===== src/rtl/register_file_pkg.sv =====
// Shared constants and helpers for the eight-entry register file.
package register_file_pkg;

    localparam int NREGS         = 8;
    localparam int PC_IDX        = 7;
    localparam int SP_IDX        = 6;
    localparam int DEFAULT_WIDTH = 16;

    // True when more than one bit of the select vector is set.
    function automatic logic multiHot(input logic [NREGS-1:0] vec);
        logic [NREGS-1:0] lowerCleared;
        lowerCleared = vec & (vec - NREGS'(1));
        return lowerCleared != '0;
    endfunction

endpackage


===== src/rtl/register_file_reg_cell.sv =====
// One register of the file: async clear, load beats inc/dec, inc and dec together hold.
module reg_cell #(
    parameter int WIDTH = 16
) (
    input  logic             clock,
    input  logic             notReset,
    input  logic             load,
    input  logic             inc,
    input  logic             dec,
    input  logic [WIDTH-1:0] d,
    output logic [WIDTH-1:0] q
);

    always_ff @(posedge clock or negedge notReset) begin
        if (!notReset) begin
            q <= '0;
        end else if (load) begin
            q <= d;
        end else if (inc && !dec) begin
            q <= q + WIDTH'(1);
        end else if (dec && !inc) begin
            q <= q - WIDTH'(1);
        end
    end

endmodule


===== src/rtl/register_file.sv =====
// Eight-entry register file with wired-OR bus read, PC/SP step paths and sticky selector-fault flags.
module register_file
    import register_file_pkg::*;
#(
    parameter int WIDTH = DEFAULT_WIDTH
) (
    input  logic             clock,
    input  logic             notReset,
    input  logic [7:0]       regOes,
    input  logic [7:0]       regNotLoads,
    input  logic [WIDTH-1:0] dataIn,
    output logic [WIDTH-1:0] dataOut,
    output logic             dataOutValid,
    input  logic             pcInc,
    input  logic             spInc,
    input  logic             spDec,
    input  logic             errClear,
    output logic             oeError,
    output logic             loadError,
    output logic [WIDTH-1:0] pc,
    output logic [WIDTH-1:0] sp
);

    logic [NREGS-1:0][WIDTH-1:0] regs;

    for (genvar i = 0; i < NREGS; i++) begin : gCell
        logic cellInc;
        logic cellDec;

        if (i == PC_IDX) begin : gPc
            assign cellInc = pcInc;
            assign cellDec = 1'b0;
        end else if (i == SP_IDX) begin : gSp
            assign cellInc = spInc;
            assign cellDec = spDec;
        end else begin : gPlain
            assign cellInc = 1'b0;
            assign cellDec = 1'b0;
        end

        reg_cell #(.WIDTH(WIDTH)) uCell (
            .clock    (clock),
            .notReset (notReset),
            .load     (!regNotLoads[i]),
            .inc      (cellInc),
            .dec      (cellDec),
            .d        (dataIn),
            .q        (regs[i])
        );
    end

    // Wired-OR bus: contention shows up as the OR of the selected registers.
    always_comb begin
        dataOut = '0;
        for (int unsigned i = 0; i < NREGS; i++) begin
            if (regOes[i]) begin
                dataOut = dataOut | regs[i];
            end
        end
    end

    assign dataOutValid = |regOes;
    assign pc           = regs[PC_IDX];
    assign sp           = regs[SP_IDX];

    always_ff @(posedge clock or negedge notReset) begin
        if (!notReset) begin
            oeError   <= 1'b0;
            loadError <= 1'b0;
        end else begin
            if (multiHot(regOes)) begin
                oeError <= 1'b1;
            end else if (errClear) begin
                oeError <= 1'b0;
            end
            if (multiHot(~regNotLoads)) begin
                loadError <= 1'b1;
            end else if (errClear) begin
                loadError <= 1'b0;
            end
        end
    end

endmodule


===== config.mk =====
export PLATFORM = asap7
export DESIGN_NAME = register_file
export DESIGN_NICKNAME = d
export VERILOG_FILES = /design/src/rtl/register_file_pkg.sv /design/src/rtl/register_file_reg_cell.sv /design/src/rtl/register_file.sv
export SDC_FILE = /design/constraint.sdc
export NUM_CORES = 1
export LEC_CHECK = 0
export ABC_AREA = 1
export BUFFER_PORTS_ARGS = -buffer_cell BUFx2_ASAP7_75t_R
export CAP_MARGIN = 10
export CELL_PAD_IN_SITES_DETAIL_PLACEMENT = 1
export CELL_PAD_IN_SITES_GLOBAL_PLACEMENT = 2
export CORE_ASPECT_RATIO = 1.75
export CORE_UTILIZATION = 30
export CORNER = BC
export CTS_CLUSTER_SIZE = 25
export DETAILED_ROUTE_END_ITERATION = 6
export HOLD_SLACK_MARGIN = 5.0
export PLACE_DENSITY_LB_ADDON = 0.1
export SYNTH_ARGS = -nofsm -noshare
export SYNTH_HDL_FRONTEND = slang
export SYNTH_HIERARCHICAL = 1
export SYNTH_MINIMUM_KEEP_SIZE = 0
export SYNTH_SLANG_ARGS = --single-unit

===== constraint.sdc =====
# times in ps, capacitances in fF
create_clock -name clock -period 220 [get_ports clock]
set_input_delay 0 -clock clock [delete_from_list [all_inputs] [get_ports clock]]
set_output_delay 0 -clock clock [all_outputs]
set_load 1 [all_outputs]

===== asap7_excerpts/config.mk =====
# Excerpt of asap7/config.mk
# The design's config.mk overrides what is set with ?=.
export DONT_USE_CELLS          = *x1p*_ASAP7* *xp*_ASAP7*
export DONT_USE_CELLS          += SDF* ICG*
export PLACE_DENSITY ?= 0.60
export MIN_ROUTING_LAYER       ?= M2
export MIN_CLK_ROUTING_LAYER   ?= M4
export MAX_ROUTING_LAYER       ?= M7

===== asap7_excerpts/tech.lef =====
# Excerpt of asap7/lef/asap7_tech_1x_201209.lef
LAYER M2
  TYPE ROUTING ;
  DIRECTION HORIZONTAL ;
  WIDTH 0.018 ;
  PITCH 0.045 0.036 ;
END M2
LAYER M3
  TYPE ROUTING ;
  DIRECTION VERTICAL ;
  PITCH 0.036 ;
  WIDTH 0.018 ;
END M3
LAYER M4
  TYPE ROUTING ;
  DIRECTION HORIZONTAL ;
  PITCH 0.048 ;
  WIDTH 0.024 ;
END M4
LAYER M5
  TYPE ROUTING ;
  DIRECTION VERTICAL ;
  PITCH 0.048 ;
  WIDTH 0.024 ;
END M5
LAYER M6
  TYPE ROUTING ;
  DIRECTION HORIZONTAL ;
  PITCH 0.064 ;
  WIDTH 0.032 ;
END M6
LAYER M7
  TYPE ROUTING ;
  DIRECTION VERTICAL ;
  PITCH 0.064 ;
  WIDTH 0.032 ;
  TYPE ROUTING ;
  DIRECTION VERTICAL ;
END M7
# Excerpt of asap7/lef/asap7sc7p5t_28_R_1x_220121a.lef
SITE asap7sc7p5t
  CLASS CORE ;
  SIZE 0.054 BY 0.270 ;
END asap7sc7p5t

===== asap7_excerpts/setRC.tcl =====
# Excerpt of asap7/setRC.tcl
# kohm/um and fF/um, for estimates until the routed wires are extracted.
set_layer_rc -layer M2 -resistance 4.62311E-02 -capacitance 1.84542E-01
set_layer_rc -layer M3 -resistance 3.63251E-02 -capacitance 1.53955E-01
set_layer_rc -layer M4 -resistance 2.03083E-02 -capacitance 1.89434E-01
set_layer_rc -layer M5 -resistance 1.93005E-02 -capacitance 1.71593E-01
set_layer_rc -layer M6 -resistance 1.18619E-02 -capacitance 1.76146E-01
set_layer_rc -layer M7 -resistance 1.25311E-02 -capacitance 1.47030E-01
set_wire_rc -signal -resistance 3.23151E-02 -capacitance 1.73323E-01
set_wire_rc -clock -resistance 5.13971E-02 -capacitance 1.44549E-01

===== asap7_excerpts/cells.lib =====
/* Parts of the Liberty data used for synthesis and timing (excerpt, values as in the source). It
   holds, for a selection of cell families, the type with the most total area after synthesis (run
   1). It also covers part of the worst setup path after synthesis (run 1). Some of that path's arcs
   have their delay table, with only the index points near the path's slews and loads. Of an arc's
   conditions, only those that set its delay on the path are kept. The other tables are samples, cut
   to their first index points. All files have the units and conditions of the first. Everything
   else is left out. */
/* asap7/lib/NLDM/asap7sc7p5t_AO_RVT_FF_nldm_211120.lib.gz */
library (asap7sc7p5t_AO_RVT_FF_nldm_211120) {
  delay_model : table_lookup;
  capacitive_load_unit (1,ff);
  leakage_power_unit : "1pW";
  time_unit : "1ps";
  voltage_unit : "1V";
  nom_temperature : 0;
  nom_voltage : 0.77;
  operating_conditions (PVT_0P77V_0C) {
    process : 1;
    temperature : 0;
    voltage : 0.77;
  }
  lu_table_template (delay_template_7x7_x1) {
    variable_1 : input_net_transition;
    variable_2 : total_output_net_capacitance;
  }
  cell (AOI22x1_ASAP7_75t_R) {
    area : 0.1458;
    pin (Y) {
      direction : output;
      function : "(!A1 * !B1) + (!A1 * !B2) + (!A2 * !B1) + (!A2 * !B2)";
      max_capacitance : 46.08;
      timing () {
        related_pin : "A1";
        timing_sense : negative_unate;
        timing_type : combinational;
        when : "(A2 * !B1 * B2)";
        cell_rise (delay_template_7x7_x1) {
          index_1 ("10, 20, 40");
          index_2 ("0.72, 1.44, 2.88");
          values ( \
            "10.4653, 12.3534, 16.0783", \
            "13.2401, 15.4422, 19.155", \
            "17.2569, 20.0183, 24.8198" \
          );
        }
      }
    }
    pin (A1) {
      direction : input;
      capacitance : 1.19891;
      rise_capacitance : 1.19891;
      fall_capacitance : 1.18192;
    }
    pin (A2) {
      direction : input;
      capacitance : 1.33496;
      rise_capacitance : 1.33496;
      fall_capacitance : 1.33453;
    }
    pin (B1) {
      direction : input;
      capacitance : 1.10319;
      rise_capacitance : 1.10246;
      fall_capacitance : 1.10319;
    }
    pin (B2) {
      direction : input;
      capacitance : 1.24856;
      rise_capacitance : 1.23395;
      fall_capacitance : 1.24856;
    }
  }
}
/* asap7/lib/NLDM/asap7sc7p5t_OA_RVT_FF_nldm_211120.lib.gz */
library (asap7sc7p5t_OA_RVT_FF_nldm_211120) {
  cell (OAI21x1_ASAP7_75t_R) {
    area : 0.11664;
    leakage_power () {
      value : 91.5746;
    }
    pin (Y) {
      direction : output;
      function : "(!A1 * !A2) + (!B)";
      max_capacitance : 46.08;
    }
    pin (A1) {
      direction : input;
      capacitance : 1.23921;
      rise_capacitance : 1.23921;
      fall_capacitance : 1.22492;
    }
    pin (A2) {
      direction : input;
      capacitance : 1.07892;
      rise_capacitance : 1.07761;
      fall_capacitance : 1.07892;
    }
    pin (B) {
      direction : input;
      capacitance : 1.37889;
      rise_capacitance : 1.37827;
      fall_capacitance : 1.37889;
    }
  }
}
/* asap7/lib/NLDM/asap7sc7p5t_SIMPLE_RVT_FF_nldm_211120.lib.gz */
library (asap7sc7p5t_SIMPLE_RVT_FF_nldm_250407) {
  lu_table_template (delay_template_7x7) {
    variable_1 : input_net_transition;
    variable_2 : total_output_net_capacitance;
  }
  cell (NAND2x1_ASAP7_75t_R) {
    area : 0.08748;
    cell_leakage_power : 73.0228;
    leakage_power () {
      value : 73.0228;
    }
    pin (Y) {
      direction : output;
      function : "(!A) + (!B)";
      max_capacitance : 46.08;
    }
    pin (A) {
      direction : input;
      capacitance : 1.07898;
      rise_capacitance : 1.07898;
      fall_capacitance : 1.04531;
    }
    pin (B) {
      direction : input;
      capacitance : 1.08055;
      rise_capacitance : 1.07894;
      fall_capacitance : 1.08055;
    }
  }
  cell (NAND3x1_ASAP7_75t_R) {
    area : 0.16038;
    pin (Y) {
      direction : output;
      function : "(!A) + (!B) + (!C)";
      max_capacitance : 46.08;
      timing () {
        related_pin : "B";
        timing_sense : negative_unate;
        timing_type : combinational;
        cell_rise (delay_template_7x7) {
          index_1 ("20, 40");
          index_2 ("1.44, 2.88, 5.76");
          values ( \
            "16.2046, 20.2144, 28.0145", \
            "21.4435, 26.4983, 34.9429" \
          );
        }
      }
    }
    pin (A) {
      direction : input;
      capacitance : 1.42068;
      rise_capacitance : 1.41627;
      fall_capacitance : 1.42068;
    }
    pin (B) {
      direction : input;
      capacitance : 1.38196;
      rise_capacitance : 1.38196;
      fall_capacitance : 1.33708;
    }
    pin (C) {
      direction : input;
      capacitance : 1.33341;
      rise_capacitance : 1.33341;
      fall_capacitance : 1.28371;
    }
  }
  cell (NOR2x1_ASAP7_75t_R) {
    area : 0.08748;
    pin (Y) {
      direction : output;
      function : "(!A * !B)";
      max_capacitance : 46.08;
      timing () {
        related_pin : "A";
        timing_sense : negative_unate;
        timing_type : combinational;
        cell_fall (delay_template_7x7) {
          index_1 ("10, 20, 40");
          index_2 ("1.44, 2.88, 5.76, 11.52");
          values ( \
            "10.2766, 13.7406, 20.5226, 33.9263", \
            "13.0528, 16.8839, 23.7075, 37.1277", \
            "16.8677, 21.8466, 29.9675, 43.6113" \
          );
        }
      }
    }
    pin (A) {
      direction : input;
      capacitance : 1.08944;
      rise_capacitance : 1.05275;
      fall_capacitance : 1.08944;
    }
    pin (B) {
      direction : input;
      capacitance : 1.10419;
      rise_capacitance : 1.10419;
      fall_capacitance : 1.10223;
    }
  }
  cell (XOR2x2_ASAP7_75t_R) {
    area : 0.16038;
    cell_leakage_power : 157.72;
    leakage_power () {
      value : 157.72;
    }
    pin (Y) {
      direction : output;
      function : "(A * !B) + (!A * B)";
      max_capacitance : 92.16;
      timing () {
        related_pin : "A";
        timing_sense : non_unate;
        timing_type : combinational;
        cell_rise (delay_template_7x7) {
          index_1 ("10, 20, 40, 80");
          index_2 ("1.44, 2.88, 5.76");
          values ( \
            "24.9618, 27.5928, 32.0635", \
            "27.5547, 30.1879, 34.6614", \
            "31.3886, 34.001, 38.463", \
            "37.0121, 39.6316, 44.0942" \
          );
        }
      }
    }
    pin (A) {
      direction : input;
      capacitance : 0.995826;
      rise_capacitance : 0.918719;
      fall_capacitance : 0.995826;
    }
    pin (B) {
      direction : input;
      capacitance : 1.08174;
      rise_capacitance : 1.08174;
      fall_capacitance : 1.0752;
    }
  }
}
/* asap7/lib/NLDM/asap7sc7p5t_SEQ_RVT_FF_nldm_220123.lib */
library (asap7sc7p5t_SEQ_RVT_FF_nldm_220123) {
  lu_table_template (delay_template_7x7) {
    variable_1 : input_net_transition;
    variable_2 : total_output_net_capacitance;
  }
  power_lut_template (passive_power_template_7x1) {
    variable_1 : input_transition_time;
  }
  cell (DFFASRHQNx1_ASAP7_75t_R) {
    area : 0.37908;
    leakage_power () {
      value : 190.671;
    }
    pin (QN) {
      direction : output;
      function : "IQN";
      max_capacitance : 46.08;
      timing () {
        related_pin : "CLK";
        timing_sense : non_unate;
        timing_type : rising_edge;
        cell_fall (delay_template_7x7) {
          index_1 ("5, 10");
          index_2 ("2.88, 5.76");
          values ( \
            "46.7566, 56.3899", \
            "48.2945, 57.9249" \
          );
        }
      }
    }
    pin (CLK) {
      direction : input;
      capacitance : 0.503152;
      rise_capacitance : 0.503152;
      fall_capacitance : 0.502958;
      internal_power () {
        when : "(!D * !RESETN * !SETN * !QN)";
        rise_power (passive_power_template_7x1) {
          index_1 ("5, 10");
          values ( \
            "0.3345, 0.32966" \
          );
        }
      }
    }
    pin (D) {
      direction : input;
      capacitance : 0.623429;
      rise_capacitance : 0.623429;
      fall_capacitance : 0.620511;
    }
    pin (RESETN) {
      direction : input;
      capacitance : 0.802909;
      rise_capacitance : 0.802909;
      fall_capacitance : 0.800303;
    }
    pin (SETN) {
      direction : input;
      capacitance : 1.16446;
      rise_capacitance : 1.16211;
      fall_capacitance : 1.16446;
    }
    ff (IQN,IQNN) {
      clear : "!SETN";
      clocked_on : "CLK";
      next_state : "!D";
      preset : "!RESETN";
    }
  }
}

==> After elaboration in Yosys (flattened, before gate mapping) <==
Cells that the tools add are included.
{ "word_totals": {"regBits": 130, "latchBits": 0, "mem_bits_rw": 0, "romBits": 0, "input_bits": 38, "out_inout_bits": 51, "wordCells": 58, "n_memories": 0} }
{ "op_classes": {"add_sub_neg": 5, "multipliers": 0, "div": 0, "n_lt_le_gt_ge": 0, "n_eq_ne": 2, "n_shift": 0, "mux": 22, "n_bitwise": 10, "reduce_logical": 9} }
{ "ops": {"columns": ["cell", "n"], "rows": [
  ["2-to-1 mux 16 bit", 19],
  ["OR 16 bit", 7],
  ["adder 16 x 1 -> 16 bit (second input constant)", 2],
  ["bitwise AND 8 bit", 2],
  ["nonzero test 8 bit", 2],
  ["subtractor 16 x 1 -> 16 bit (second input constant)", 1],
  ["subtractor 8 x 1 -> 8 bit (second input constant)", 2],
  ["NOT 8 bit", 1],
  ["OR reduction 8 bit", 1],
  ["nonzero test 2 bit", 2],
  ["2-to-1 mux 1 bit", 3],
  ["inequality test 3 x 1 -> 1 bit (second input constant)", 1],
  ["logical AND 1 bit", 2],
  ["logical NOT 1 bit", 2],
  ["inequality test 2 x 1 -> 1 bit (second input constant)", 1]
]} }

==> Logic depth before layout (Yosys ltp) <==
Gate-level depths: netlist (run 1).
{ "depth": {"depth_word": 15, "mapped_depth": 14, "ltp_nobuf": 12} }

==> Modules after synthesis <==
Netlist (run 1), hierarchy kept.
{ "by_module_without_submodules": {"columns": ["module", "instances", "cells_each", "area_per_inst_um2", "seq_area_each_um2"], "rows": [
  ["reg_cell", 8, 258, 30.822, 6.065],
  ["register_file", 1, 136, 15.848, 0.758]
]} }

==> Worst setup path before layout (run 1) <==
Ideal clock, no wire load.
{ "synth_path": {"path_type": "register to register", "startpoint": "register gCell[6].uCell.q[5]", "endpoint": "register gCell[6].uCell.q[7]", "setup_ps": 15.4, "arrival_time_ps": 203.8, "required_time_ps": 204.6, "setup_slack_ps": 0.8, "path_stages_with_launch": 10, "path_buffers": 0, "period_less_slack_ps": 219.2, "path_cell_list": "DFFASRHQNx1 -> INVx1 -> OAI21x1 -> NAND2x1 -> NOR2x1 -> NAND3x1 -> NAND2x1 -> XOR2x2 -> NAND2x1 -> AOI22x1"} }
{ "synth_via": {"elab_chain_len": 4, "elab_cells_between_ends": 5, "cone_classes": "add/sub: 2; mux: 3"} }
{ "synth_rtl": {"columns": ["item", "line_no", "text"], "rows": [
  ["start: declaration", "register_file_reg_cell.sv:11", "output logic [WIDTH-1:0] q"],
  ["start signal: assignment", "register_file_reg_cell.sv:20", "q <= q + WIDTH'(1);"],
  ["start signal: assignment", "register_file_reg_cell.sv:22", "q <= q - WIDTH'(1);"],
  ["subtractor 16 x 1 -> 16 bit", "register_file_reg_cell.sv:22", null],
  ["2-to-1 mux 16 bit", "register_file_reg_cell.sv:21", "end else if (dec && !inc) begin"],
  ["2-to-1 mux 16 bit (*)", "register_file_reg_cell.sv:19", "end else if (inc && !dec) begin"],
  ["2-to-1 mux 16 bit (*)", "register_file_reg_cell.sv:17", "end else if (load) begin"]
]} }
Every way passes the cells marked *; elsewhere a longest branch is shown, timed or not. The select of a mux whose other input is x is not followed.
A chain may end at the register's enable or synchronous reset.

==> Final worst setup path (run 1) <==
{ "layout_path": {"startpoint": "register gCell[7].uCell.q[6]", "endpoint": "register gCell[7].uCell.q[15]"} }
{ "layout_via": {"elab_chain_len": 3} }
{ "layout_rtl": {"columns": ["item", "line_no"], "rows": [
  ["start: declaration", "register_file_reg_cell.sv:11"],
  ["start signal: assignment", "register_file_reg_cell.sv:20"],
  ["start signal: assignment", "register_file_reg_cell.sv:22"],
  ["adder 16 x 1 -> 16 bit", "register_file_reg_cell.sv:20"],
  ["2-to-1 mux 16 bit", "register_file_reg_cell.sv:19"],
  ["2-to-1 mux 16 bit", "register_file_reg_cell.sv:17"]
]} }
No other way between the ends. The select of a mux whose other input is x is not followed.

==> Cells and area after synthesis (run 1), for the excerpt's cell types <==
{ "synth_cell_usage": {"columns": ["cell", "n", "total_area_um2"], "rows": [
  ["DFFASRHQNx1", 130, 49.280],
  ["OAI21x1", 259, 30.210],
  ["XOR2x2", 168, 26.944],
  ["NAND2x1", 302, 26.419],
  ["NOR2x1", 156, 13.647],
  ["NAND3x1", 80, 12.830],
  ["AOI22x1", 17, 2.479],
  ["types not in the excerpt (29)", 1088, 100.617],
  ["total", 2200, 262.425]
]} }

==> Slew, load and delay along the worst setup path after synthesis (run 1) <==
Ideal clock, no wire load.
{ "synth_launch": {"path_type": "register to register", "launch_clock_arrival_ps": 0.0} }
{ "synth_arcs": {"columns": ["cell", "pins", "edge_in_out", "input_slew_ps", "fanout", "output_load_fF", "arc_delay_ps", "t_out_ps"], "rows": [
  ["DFFASRHQNx1", "CLK -> QN", "rise -> fall", 0.0, 3, 3.12, 46.0, 46.0],
  ["INVx1", "A -> Y", "fall -> rise", 28.0, 3, 2.84, 18.1, 64.1],
  ["OAI21x1", "B -> Y", "rise -> fall", 23.2, 3, 2.64, 15.3, 79.4],
  ["NAND2x1", "A -> Y", "fall -> rise", 19.5, 4, 3.96, 21.5, 100.9],
  ["NOR2x1", "A -> Y", "rise -> fall", 30.2, 4, 4.16, 22.7, 123.6],
  ["NAND3x1", "B -> Y", "fall -> rise", 28.7, 2, 2.17, 20.8, 144.4],
  ["NAND2x1", "B -> Y", "rise -> fall", 25.8, 3, 3.00, 15.1, 159.5],
  ["XOR2x2", "A -> Y", "fall -> rise", 20.2, 1, 1.08, 26.9, 186.5],
  ["NAND2x1", "B -> Y", "rise -> fall", 8.1, 1, 1.18, 6.9, 193.3],
  ["AOI22x1", "A1 -> Y", "fall -> rise", 10.7, 1, 0.62, 10.4, 203.8]
]} }
{ "synth_capture": {"arrival_time_ps": 203.8, "required_time_ps": 204.6, "setup_slack_ps": 0.8} }

==> results of run 1 <==
[flip-flops by register name (all words and copies together) (netlist names)]
name           count
gCell.uCell/q    128
loadError          1
oeError            1
[worst paths after layout]
kind / startpoint / endpoint / slack (ps) / cells past startpoint
setup / recovery: gCell[7].uCell/q[6] / gCell[7].uCell/q[15] / 3 / 11
hold / removal: dataIn[0] / gCell[7].uCell/q[0] / 11 / 5
setup reg to reg: gCell[7].uCell/q[6] / gCell[7].uCell/q[15] / 3 / 11
hold reg to reg: gCell[5].uCell/q[5] / gCell[5].uCell/q[5] / 52 / 2
max in group asynchronous: notReset / gCell[7].uCell/q[7] / 84 / 8
min in group asynchronous: notReset / gCell[7].uCell/q[3] / 25 / 7
[synthesized netlist by cell type (all sizes together)]
library cell	count	share of area, %
AO22	67	3.4
BUF	83	3.7
AND2	24	0.80
NAND2	336	12
NAND3	80	4.9
AOI22	17	0.94
AO21	144	4.8
FA	8	0.62
TIELO	1	0.017
OAI21	259	12
OA211	16	0.71
OR4	17	0.66
OAI22	8	0.44
XOR2	176	11
TIEHI	9	0.15
OA21	65	2.5
INV	341	6.1
XNOR2	8	0.49
AOI21	162	7.2
DFFASRHQN	130	19
NOR2	182	6.6
OR2	1	0.033
NOR3	9	0.55
AND3	16	0.53
AOI211	9	0.60
AO32	16	0.71
OR3	16	0.53
[cell type report]
class                      instances  area share (%)
clock buffer                      22            2.00
clock inverter                    10           0.272
inverter                         341            5.22
multi-input combinational       1636            59.7
sequential                       130            15.6
tap                              288            2.66
tie                              143            1.98
timing repair buffer             482            12.5
[metrics by stage]
stage | setup TNS, ps | area [µm²] | power, W
floorplan | 0 | 268 | 0.00530
global placement | -0.904 | 291 | 0.00638
detailed placement | -5.42 | 291 | 0.00639
CTS | -4.09 | 312 | 0.00801
global route | -15.8 | 316 | 0.00835
finish | 0 | 316 | 0.00805
[report_power, final]
part / switching, W / leakage [nW] / total, W / internal [W]
Clock: 0.000516 / 6.96 / 0.00137 / 0.000854
Combinational: 0.00310 / 157 / 0.00542 / 0.00232
Sequential: 0.000176 / 15.5 / 0.00126 / 0.00108
[what timing repair did]
item | CTS | global route
gates resized for setup | 30 | 42
pin swaps | 18 | 47
endpoints found under the hold margin | 230 | 0
setup endpoints to repair | 35 | 48
hold buffers | 128 | 0
setup buffers | 51 | 25
[cell families after synthesis]
| kind of cell | after synthesis | synth area share (%) |
|---|---|---|
| simple gates | 681 | 26.6 |
| other cells | 10 | 0.167 |
| flops | 130 | 18.8 |
| buf+inv | 424 | 9.74 |
| xor+xnor | 184 | 11.3 |
| fa+ha+maj | 8 | 0.622 |
| compound gates | 763 | 32.8 |
[routing by layer]
| metal | up-vias | part of all wire (%) | routed length, µm | global-route usage, % |
|---|---|---|---|---|
| M3 | 843 | 59 | 5770 | 28.9 |
| M1 | 8177 | - | - | - |
| M6 | 0 | 0 | 0 | 0 |
| M5 | 0 | 1.0 | 101 | 1.56 |
| M7 | - | 0 | 0 | 0 |
| M2 | 13091 | 34 | 3300 | 22.9 |
| M4 | 56 | 5.6 | 543 | 2.16 |
[worst min-delay path: stages]
cell,delay [ps]
BUFx2,10
BUFx2,12
BUFx2,23
OA211x2,28
AO21x1,13
==> results.toml, run 1 <==
[outcome]
status = "complete, no violations"

[global_route]
grt_util_all_layers_pct = 11.7
grt_overflow = 0
grt_first_pass_wirelength_um = 13600
grt_pass1_vias = 20826
maximum_number_of_pins_on_one_net_before_global_route_repair = 34

[drt]
route.detailed.drc = 0
avgViaCountPerCell = 7.26
post_drt_wl_per_cell_um = 3.18
dr.first_iter.drc_count = 255
routed_wirelength_um = 9710
number_of_iterations_in_the_first_detailed_routing_pass = 3
dr_total_vias = 22167
ant_nets = 0

[logic_synthesis]
synth-seq-cells = 130
synth-seq-area-share_pct = 18.8
synth.cell_area_um2 = 262
ys_types = 36
postSynthAreaPerCell_um2 = 0.119
postSynthCellCount = 2200
ys_warn_count = 40

[sta]
setup-violations-final = 0
tightestPinTransition_ps = 209
min_period_ps = 217
rsz0062_at_grt = "yes"
hold_violations = 0
clock_skew_ps = 8.96
maxSlewViolCount = 0
slew_hr_pct = 34.8
timing.fmax_mhz = 4610
fin_ws_ps = 3.11
layout_worst_path_cycle_share_pct = 98.6
timing.hold.ws_ps = 11.4

[clocking]
cts_num_sinks = 130
tritoncts_clock_tree = "built"
clock-root-buffer = "BUFx8"
h_tree_depth_reported_by_cts = 4
cts_max_path_buffers = 2
cts_buffers = 17
clkSlewWorstSetupHoldPaths_ps = 11
clk_latency_ps = 68

[run]
drv_cap = 0

[placement]
placement.io_buffers = 88
gp_congestion = 0.606
dp_cells = 2822
hpwl_detailed_um = 7610
post-place-ws_ps = -2.27

[floorplanning]
rows = 144
initial_core_util_pct = 30.3
core_um2 = 867
floorplan.die.height_um = 41.1
design.portCount = 89
die-width_um = 24.4
die-area_um2 = 1000

[power_and_ir_drop]
vdd.ir_drop.worst_v = 0.00729
power_density_nw_per_um2 = 25500
leakagePower_nw = 180

[finish]
ff_latch_area_um2 = 49.3
commonest_non_fill_non_tap_cell_in_the_layout = "NAND2x1"
area_of_the_multi_input_gates_um2 = 189
filler_cell_count = 5450
leading_cell_types_in_the_layout_fill_and_taps_excluded = "NAND2x1 (282), INVx1 (281), OAI21x1 (259)"
layout_overhead_on_the_synthesized_area_pct = 20.4
finalCoreUtilization_pct = 36.4
drive_gt1_share_pct = 34.4
antenna-diode-count = 0
final_cells = 3052
nets = 2797

[worst_setup_path]
cp_max_fo = 3
critical_path_required_ps = 267
cp_slowest_stage_delay_ps = 46
timing.critical_path.cells = "BUFx3 -> NAND3x1 -> NAND2x1 -> NOR2x1 -> AOI21x1 -> NAND2x1 -> BUFx3 -> AOI21x1 -> OAI21x1 -> OAI21x1 -> NAND2x1"
arrival_ps = 264
setup.worst_path.class = "flop to flop"
critical-path-top-cell-by-count = "NAND2x1"
worst_setup_path_start_kind = "flop"
setup.worst_path.end_class = "flop"
cp.buffers_inverters = 2
critical_path.top_delay_family = "simple AND/OR/NAND/NOR gates"
cp_slowest_cell = "DFFASRHQNx1"

[worst_hold_path]
hp-class = "primary input to flop"
Power figures use the tool's default switching activity.
==> inputs of run 2 (changes only) <==
==> constraint.sdc (replaced) <==
# times in ps, capacitances in fF
create_clock -name clock -period 225 [get_ports clock]
set_input_delay 22.5 -clock clock [delete_from_list [all_inputs] [get_ports clock]]
set_output_delay 22.5 -clock clock [all_outputs]
set_load 1 [all_outputs]
==> run 2 against run 1 <==
Sequential cell count stayed put. First-iteration DRC count is 20% higher. Largest cell class unchanged. Final area is 0.34% higher. Clock skew is 3.3 ps lower. Largest power group unchanged. Clock power hardly changed. Worst hold slack worse by 2.3 ps. Global-route usage is 0.18 points lower. Combinational power hardly changed. Worst setup slack worse by 15 ps. Total power hardly changed. Critical endpoint is now dataOut[11]. Clock-buffer cell count is 5 higher. Register-to-register slack worse by 7 ps. The run now ends with negative setup slack unresolved.
==> results.toml, run 2 (synthesized netlist as in run 1, its figures left out) <==
[global_route]
grt_pass1_vias = 20783
grt_util_all_layers_pct = 11.5
grt_overflow = 0
maximum_number_of_pins_on_one_net_before_global_route_repair = 43
grt_first_pass_wirelength_um = 13500

[floorplanning]
die-area_um2 = 1000
rows = 144
design.portCount = 89
floorplan.die.height_um = 41.1
initial_core_util_pct = 30.3
die-width_um = 24.4
core_um2 = 867

[finish]
layout_overhead_on_the_synthesized_area_pct = 20.8
nets = 2783
regMostFlops = "gCell.uCell/q"
biggestRegsByFlops = "gCell.uCell/q: 128 flops, loadError: 1 flops, oeError: 1 flops"
commonest_non_fill_non_tap_cell_in_the_layout = "BUFx3"
area_of_the_multi_input_gates_um2 = 189
drive_gt1_share_pct = 34.7
ff_latch_area_um2 = 49.3
finalCoreUtilization_pct = 36.6
largest_register_ff_count = 128
leading_cell_types_in_the_layout_fill_and_taps_excluded = "BUFx3 (328), NAND2x1 (291), INVx1 (266)"
filler_cell_count = 5468
final_cells = 3038
antenna-diode-count = 0

[clocking]
cts_buffers = 17
clk_latency_ps = 66
clock-root-buffer = "BUFx8"
clkSlewWorstSetupHoldPaths_ps = 10
cts_max_path_buffers = 2
cts_num_sinks = 130
h_tree_depth_reported_by_cts = 4
tritoncts_clock_tree = "built"

[drt]
dr_total_vias = 21915
avgViaCountPerCell = 7.21
route.detailed.drc = 0
routed_wirelength_um = 9570
ant_nets = 0
dr.first_iter.drc_count = 306
post_drt_wl_per_cell_um = 3.15
number_of_iterations_in_the_first_detailed_routing_pass = 3

[worst_setup_path]
critical_path_required_ps = 203
rr_endpoint = "gCell[7].uCell/q[14]"
regToRegStartpoint = "gCell[7].uCell/q[6]"
worst_setup_path_start_kind = "flop"
arrival_ps = 215
setup.worst_path.end_class = "output port"
cp_max_fo = 4
worst_r2r_path_depth = 14
rrSetupSlack_ps = -4
setup.worst_path.class = "flop to output port"

[sta]
slew_hr_pct = 61.4
timing.fmax_mhz = 4210
maxSlewViolCount = 0
fin_ws_ps = -12.3
clock_skew_ps = 5.69
hold_violations = 0
min_period_ps = 237
layout_worst_path_cycle_share_pct = 105
setup-violations-final = 12
rsz0062_at_grt = "yes"
tightestPinTransition_ps = 123

[placement]
hpwl_detailed_um = 7560
gp_congestion = 0.609
placement.io_buffers = 88
dp_cells = 2817

[power_and_ir_drop]
leakagePower_nw = 183
vdd.ir_drop.worst_v = 0.00829
power_density_nw_per_um2 = 25400

[worst_hold_path]
worst_hold_path.endpoint = "gCell[4].uCell/q[6]"
hp-class = "primary input to flop"
hold_path.startpoint = "dataIn[6]"
min_path_cells = 4

[outcome]
status = "complete, but fails checks"
failed_checks = "negative setup slack"

[run]
drv_cap = 0
## run 2: cell count changes in the layout (fill, tap and decap cells not counted), moves of 8 or more
| cell | delta |
|---|---|
| INVx1 | -15 |
| BUFx3 | +70 |
| AO22x1 | -8 |
| NAND2x2 | -9 |
| INVx2 | +14 |
| BUFx2 | -89 |
| AO22x2 | +8 |
| NAND2x1 | +9 |
## run 2: power breakdown
group / leakage (nW) / total (W) / switching, W / internal, W
logic: 160 / 0.00544 / 0.00307 / 0.00237
clock network: 7.35 / 0.00139 / 0.000470 / 0.000916
registers: 15.5 / 0.00122 / 0.000161 / 0.00106
total: 183 / 0.00805 / 0.00370 / 0.00435
## run 2: how the worst max path moves through the flow
stage / startpoint / end
finish: gCell[6].uCell/q[11] / dataOut[11]
global route: gCell[0].uCell/q[11] / dataOut[11]
CTS: gCell[6].uCell/q[11] / dataOut[11]
detailed placement: spDec / gCell[6].uCell/q[13]
global placement: spDec / gCell[6].uCell/q[13]
floorplan: spDec / gCell[6].uCell/q[6]
## run 2: layout make-up
class | instances | share of cell area [%]
clock inverters | 5 | 0.129
flip-flops and latches | 130 | 15.5
clock buffers | 27 | 2.25
repair buffers | 468 | 12.6
tie cells | 143 | 1.97
well taps | 288 | 2.65
inverters | 341 | 5.27
multi-input cells | 1636 | 59.5
## run 2: what timing repair did
item	CTS	global route
resized for setup	59	46
setup buffers	99	59
endpoints found under the setup margin	20	57
hold buffers	50	0
pin swaps	26	60
hold endpoints to repair	210	0
## run 2: per-stage QoR
step	setup slack (ps)	cell area, µm²	TNS (ps)	hold WS, ps	power [W]
floorplan	4.52	268	0	5.60	0.00518
global placement	1.98	291	0	27.0	0.00621
detailed placement	0.857	291	0	26.8	0.00623
CTS	-17.2	311	-126	5.25	0.00791
global route	-18.2	317	-184	7.40	0.00834
finish	-12.3	317	-43.0	9.08	0.00805
## run 2: critical path: stages, from the launching register on
cell and delay (ps):
DFFASRHQNx1 50, INVx1 13, BUFx3 17, AO22x2 19, OR4x1 31, BUFx3 18
## run 2: layer usage
layer | routed length [µm] | GRT usage, % | up-vias
M6 | 0 | 0 | 0
M7 | 0 | 0 | -
M1 | - | - | 8145
M5 | 164 | 2.17 | 0
M2 | 3310 | 22.5 | 12979
M3 | 5640 | 28.3 | 712
M4 | 447 | 1.80 | 79
==> inputs of run 3 (changes only) <==
Settings changed: REMOVE_ABC_BUFFERS set to 1.
==> run 3 against run 2 <==
The run still ends with negative setup slack unresolved. Final area about the same. Critical path depth unchanged. Wire length increased by 0.76%. Sequential power about the same. Die area unchanged. Utilization about the same. Non-clock buffer count increased by 4. Via count about the same. Sequential share of layout area about the same. Worst hold slack improved by 2.3 ps. Clock skew increased by 1.7 ps. Largest cell class unchanged.
==> results.toml, run 3 (synthesized netlist as in run 1, its figures left out) <==
[outcome]
status = "complete, but fails checks"
failed_checks = "negative setup slack"

[placement]
gp_congestion = 0.590
placement.io_buffers = 88
hpwl_detailed_um = 7720
place_area_um2 = 292

[floorplanning]
core_um2 = 867
design.portCount = 89
die-width_um = 24.4
floorplan.die.height_um = 41.1
rows = 144
initial_core_util_pct = 30.3
die-area_um2 = 1000

[drt]
dr_wl_m3_um = 5830
ant_nets = 0
route.layer.m2.wl_um = 3200
avgViaCountPerCell = 7.21
number_of_iterations_in_the_first_detailed_routing_pass = 4
routed_wirelength_um = 9640
post_drt_wl_per_cell_um = 3.17
dr_total_vias = 21913
detailroute.wirelength.m4_um = 479
route.detailed.drc = 0
dr.first_iter.drc_count = 309

[global_route]
grt_first_pass_wirelength_um = 13600
maximum_number_of_pins_on_one_net_before_global_route_repair = 39
grt_util_all_layers_pct = 11.6
grt_pass1_vias = 20926
grt_overflow = 0

[finish]
regMostFlops = "gCell.uCell/q"
finish.instance_area_um2 = 317
nets = 2787
largest_register_ff_count = 128
antenna-diode-count = 0
finalCoreUtilization_pct = 36.6
biggestRegsByFlops = "gCell.uCell/q: 128 flops, loadError: 1 flops, oeError: 1 flops"
leading_cell_types_in_the_layout_fill_and_taps_excluded = "BUFx3 (328), NAND2x1 (293), OAI21x1 (259)"
filler_cell_count = 5507
commonest_non_fill_non_tap_cell_in_the_layout = "BUFx3"
ff_latch_area_um2 = 49.3
area_of_the_multi_input_gates_um2 = 188
layout_overhead_on_the_synthesized_area_pct = 20.9
drive_gt1_share_pct = 35.5

[worst_setup_path]
arrival_ps = 217
critical_path_required_ps = 203
setup.worst_path.end_class = "output port"
setup.worst_path.class = "flop to output port"
worst_r2r_path_depth = 10
cp_max_fo = 3
worst_setup_path_start_kind = "flop"

[power_and_ir_drop]
vdd.ir_drop.worst_v = 0.00624
power_density_nw_per_um2 = 25300
clkPwrFrac_pct = 16.9
swShare_pct = 46.2
report.power.total_w = 0.00803
net_switching_w = 0.00371
share_seq_of_total_power_pct = 15.3
internal_power_w = 0.00432
leakagePower_nw = 183
comb_pwr_share_pct = 67.8

[sta]
fin_ws_ps = -14.7
tightestPinTransition_ps = 102
hold_violations = 0
min_period_ps = 240
rsz0062_at_grt = "yes"
timing.fmax_mhz = 4170
clock_skew_ps = 7.34
maxSlewViolCount = 0
layout_worst_path_cycle_share_pct = 107
setup-violations-final = 5
slew_hr_pct = 68.2

[clocking]
clock-root-buffer = "BUFx8"
cts_max_path_buffers = 2
tritoncts_clock_tree = "built"
h_tree_depth_reported_by_cts = 4
cts_buffers = 17
clk_latency_ps = 66
clkSlewWorstSetupHoldPaths_ps = 11
cts_num_sinks = 130

[run]
drv_cap = 0

[worst_hold_path]
hp-class = "primary input to flop"
min_path_cells = 5
run 3: changes by cell type in the layout (fill, tap and decap cells not counted), moves of 2 or more:
cell	before	now
NOR2x1	149	153
NAND3x1	78	80
NAND2x2	45	43
NAND3x2	2	0
BUFx6f	16	20
INVx1	266	250
AO22x2	16	28
BUFx8	4	2
INVx2	66	82
NOR2x2	33	29
AO22x1	51	39
NAND2x1	291	293
run 3: what timing repair did:
| item | in CTS | in global routing |
|---|---|---|
| endpoints found under the setup margin | 23 | 37 |
| gates resized for setup | 93 | 34 |
| setup buffers | 101 | 45 |
| endpoints found under the hold margin | 166 | 0 |
| hold buffers | 51 | 0 |
| pin swaps | 17 | 31 |
run 3: per-layer routing:
| metal | share of wire, % | track usage (%) | up-vias |
|---|---|---|---|
| M1 | - | - | 8154 |
| M2 | 33 | 21.8 | 12924 |
| M3 | 60 | 29.7 | 769 |
| M4 | 5.0 | 2.09 | 66 |
| M5 | 1.4 | 1.51 | 0 |
| M6 | 0 | 0 | 0 |
| M7 | 0 | 0 | - |
run 3: per-stage QoR:
step	setup slack [ps]	instances	hold WS [ps]	setup TNS, ps
after detailed placement	0.234	2825	32.6	0
after floorplan	-93.8	2250	5.60	-8995
final	-14.7	3041	11.3	-39.3
after CTS	-23.4	3000	5.55	-132
after global placement	1.57	2825	32.8	0
after global routing	-21.5	3041	8.64	-143
run 3: worst max-delay path, cell delays in order, from the launching register on:
cell	delay, ps
DFFASRHQNx1	46
INVx1	12
BUFx3	17
AO22x2	22
OR4x1	33
BUFx3	17
run 3: path summary, 6_finish.rpt:
kind                                      start              endpoint  slack [ps]
setup / recovery           gCell[7].uCell/q[11]           dataOut[11]         -15
hold / removal                        regOes[5]               oeError          11
setup reg to reg            gCell[7].uCell/q[0]   gCell[7].uCell/q[4]         0.8
hold reg to reg             gCell[5].uCell/q[8]   gCell[5].uCell/q[8]          41
max in group asynchronous              notReset  gCell[4].uCell/q[14]         136
min in group asynchronous              notReset   gCell[7].uCell/q[4]          18
run 3: cell type report:
cell class              instances  area share, %
tie cells                     143           1.97
repair buffers                472           12.8
inverters                     341           5.35
clock buffers                  25           2.14
multi-input cells            1636           59.4
well taps                     288           2.65
flip-flops and latches        130           15.5
clock inverters                 6          0.152
run 3: power groups by stage:
stage,clock (W),sequential (W),combinational (W)
4_1_cts,0.00138,0.00123,0.00534
3_5_place_dp,0,0.00131,0.00495
2_1_floorplan,0,0.00131,0.00381
5_1_grt,0.00141,0.00124,0.00568
6_report,0.00136,0.00123,0.00545
3_3_place_gp,0,0.00131,0.00493
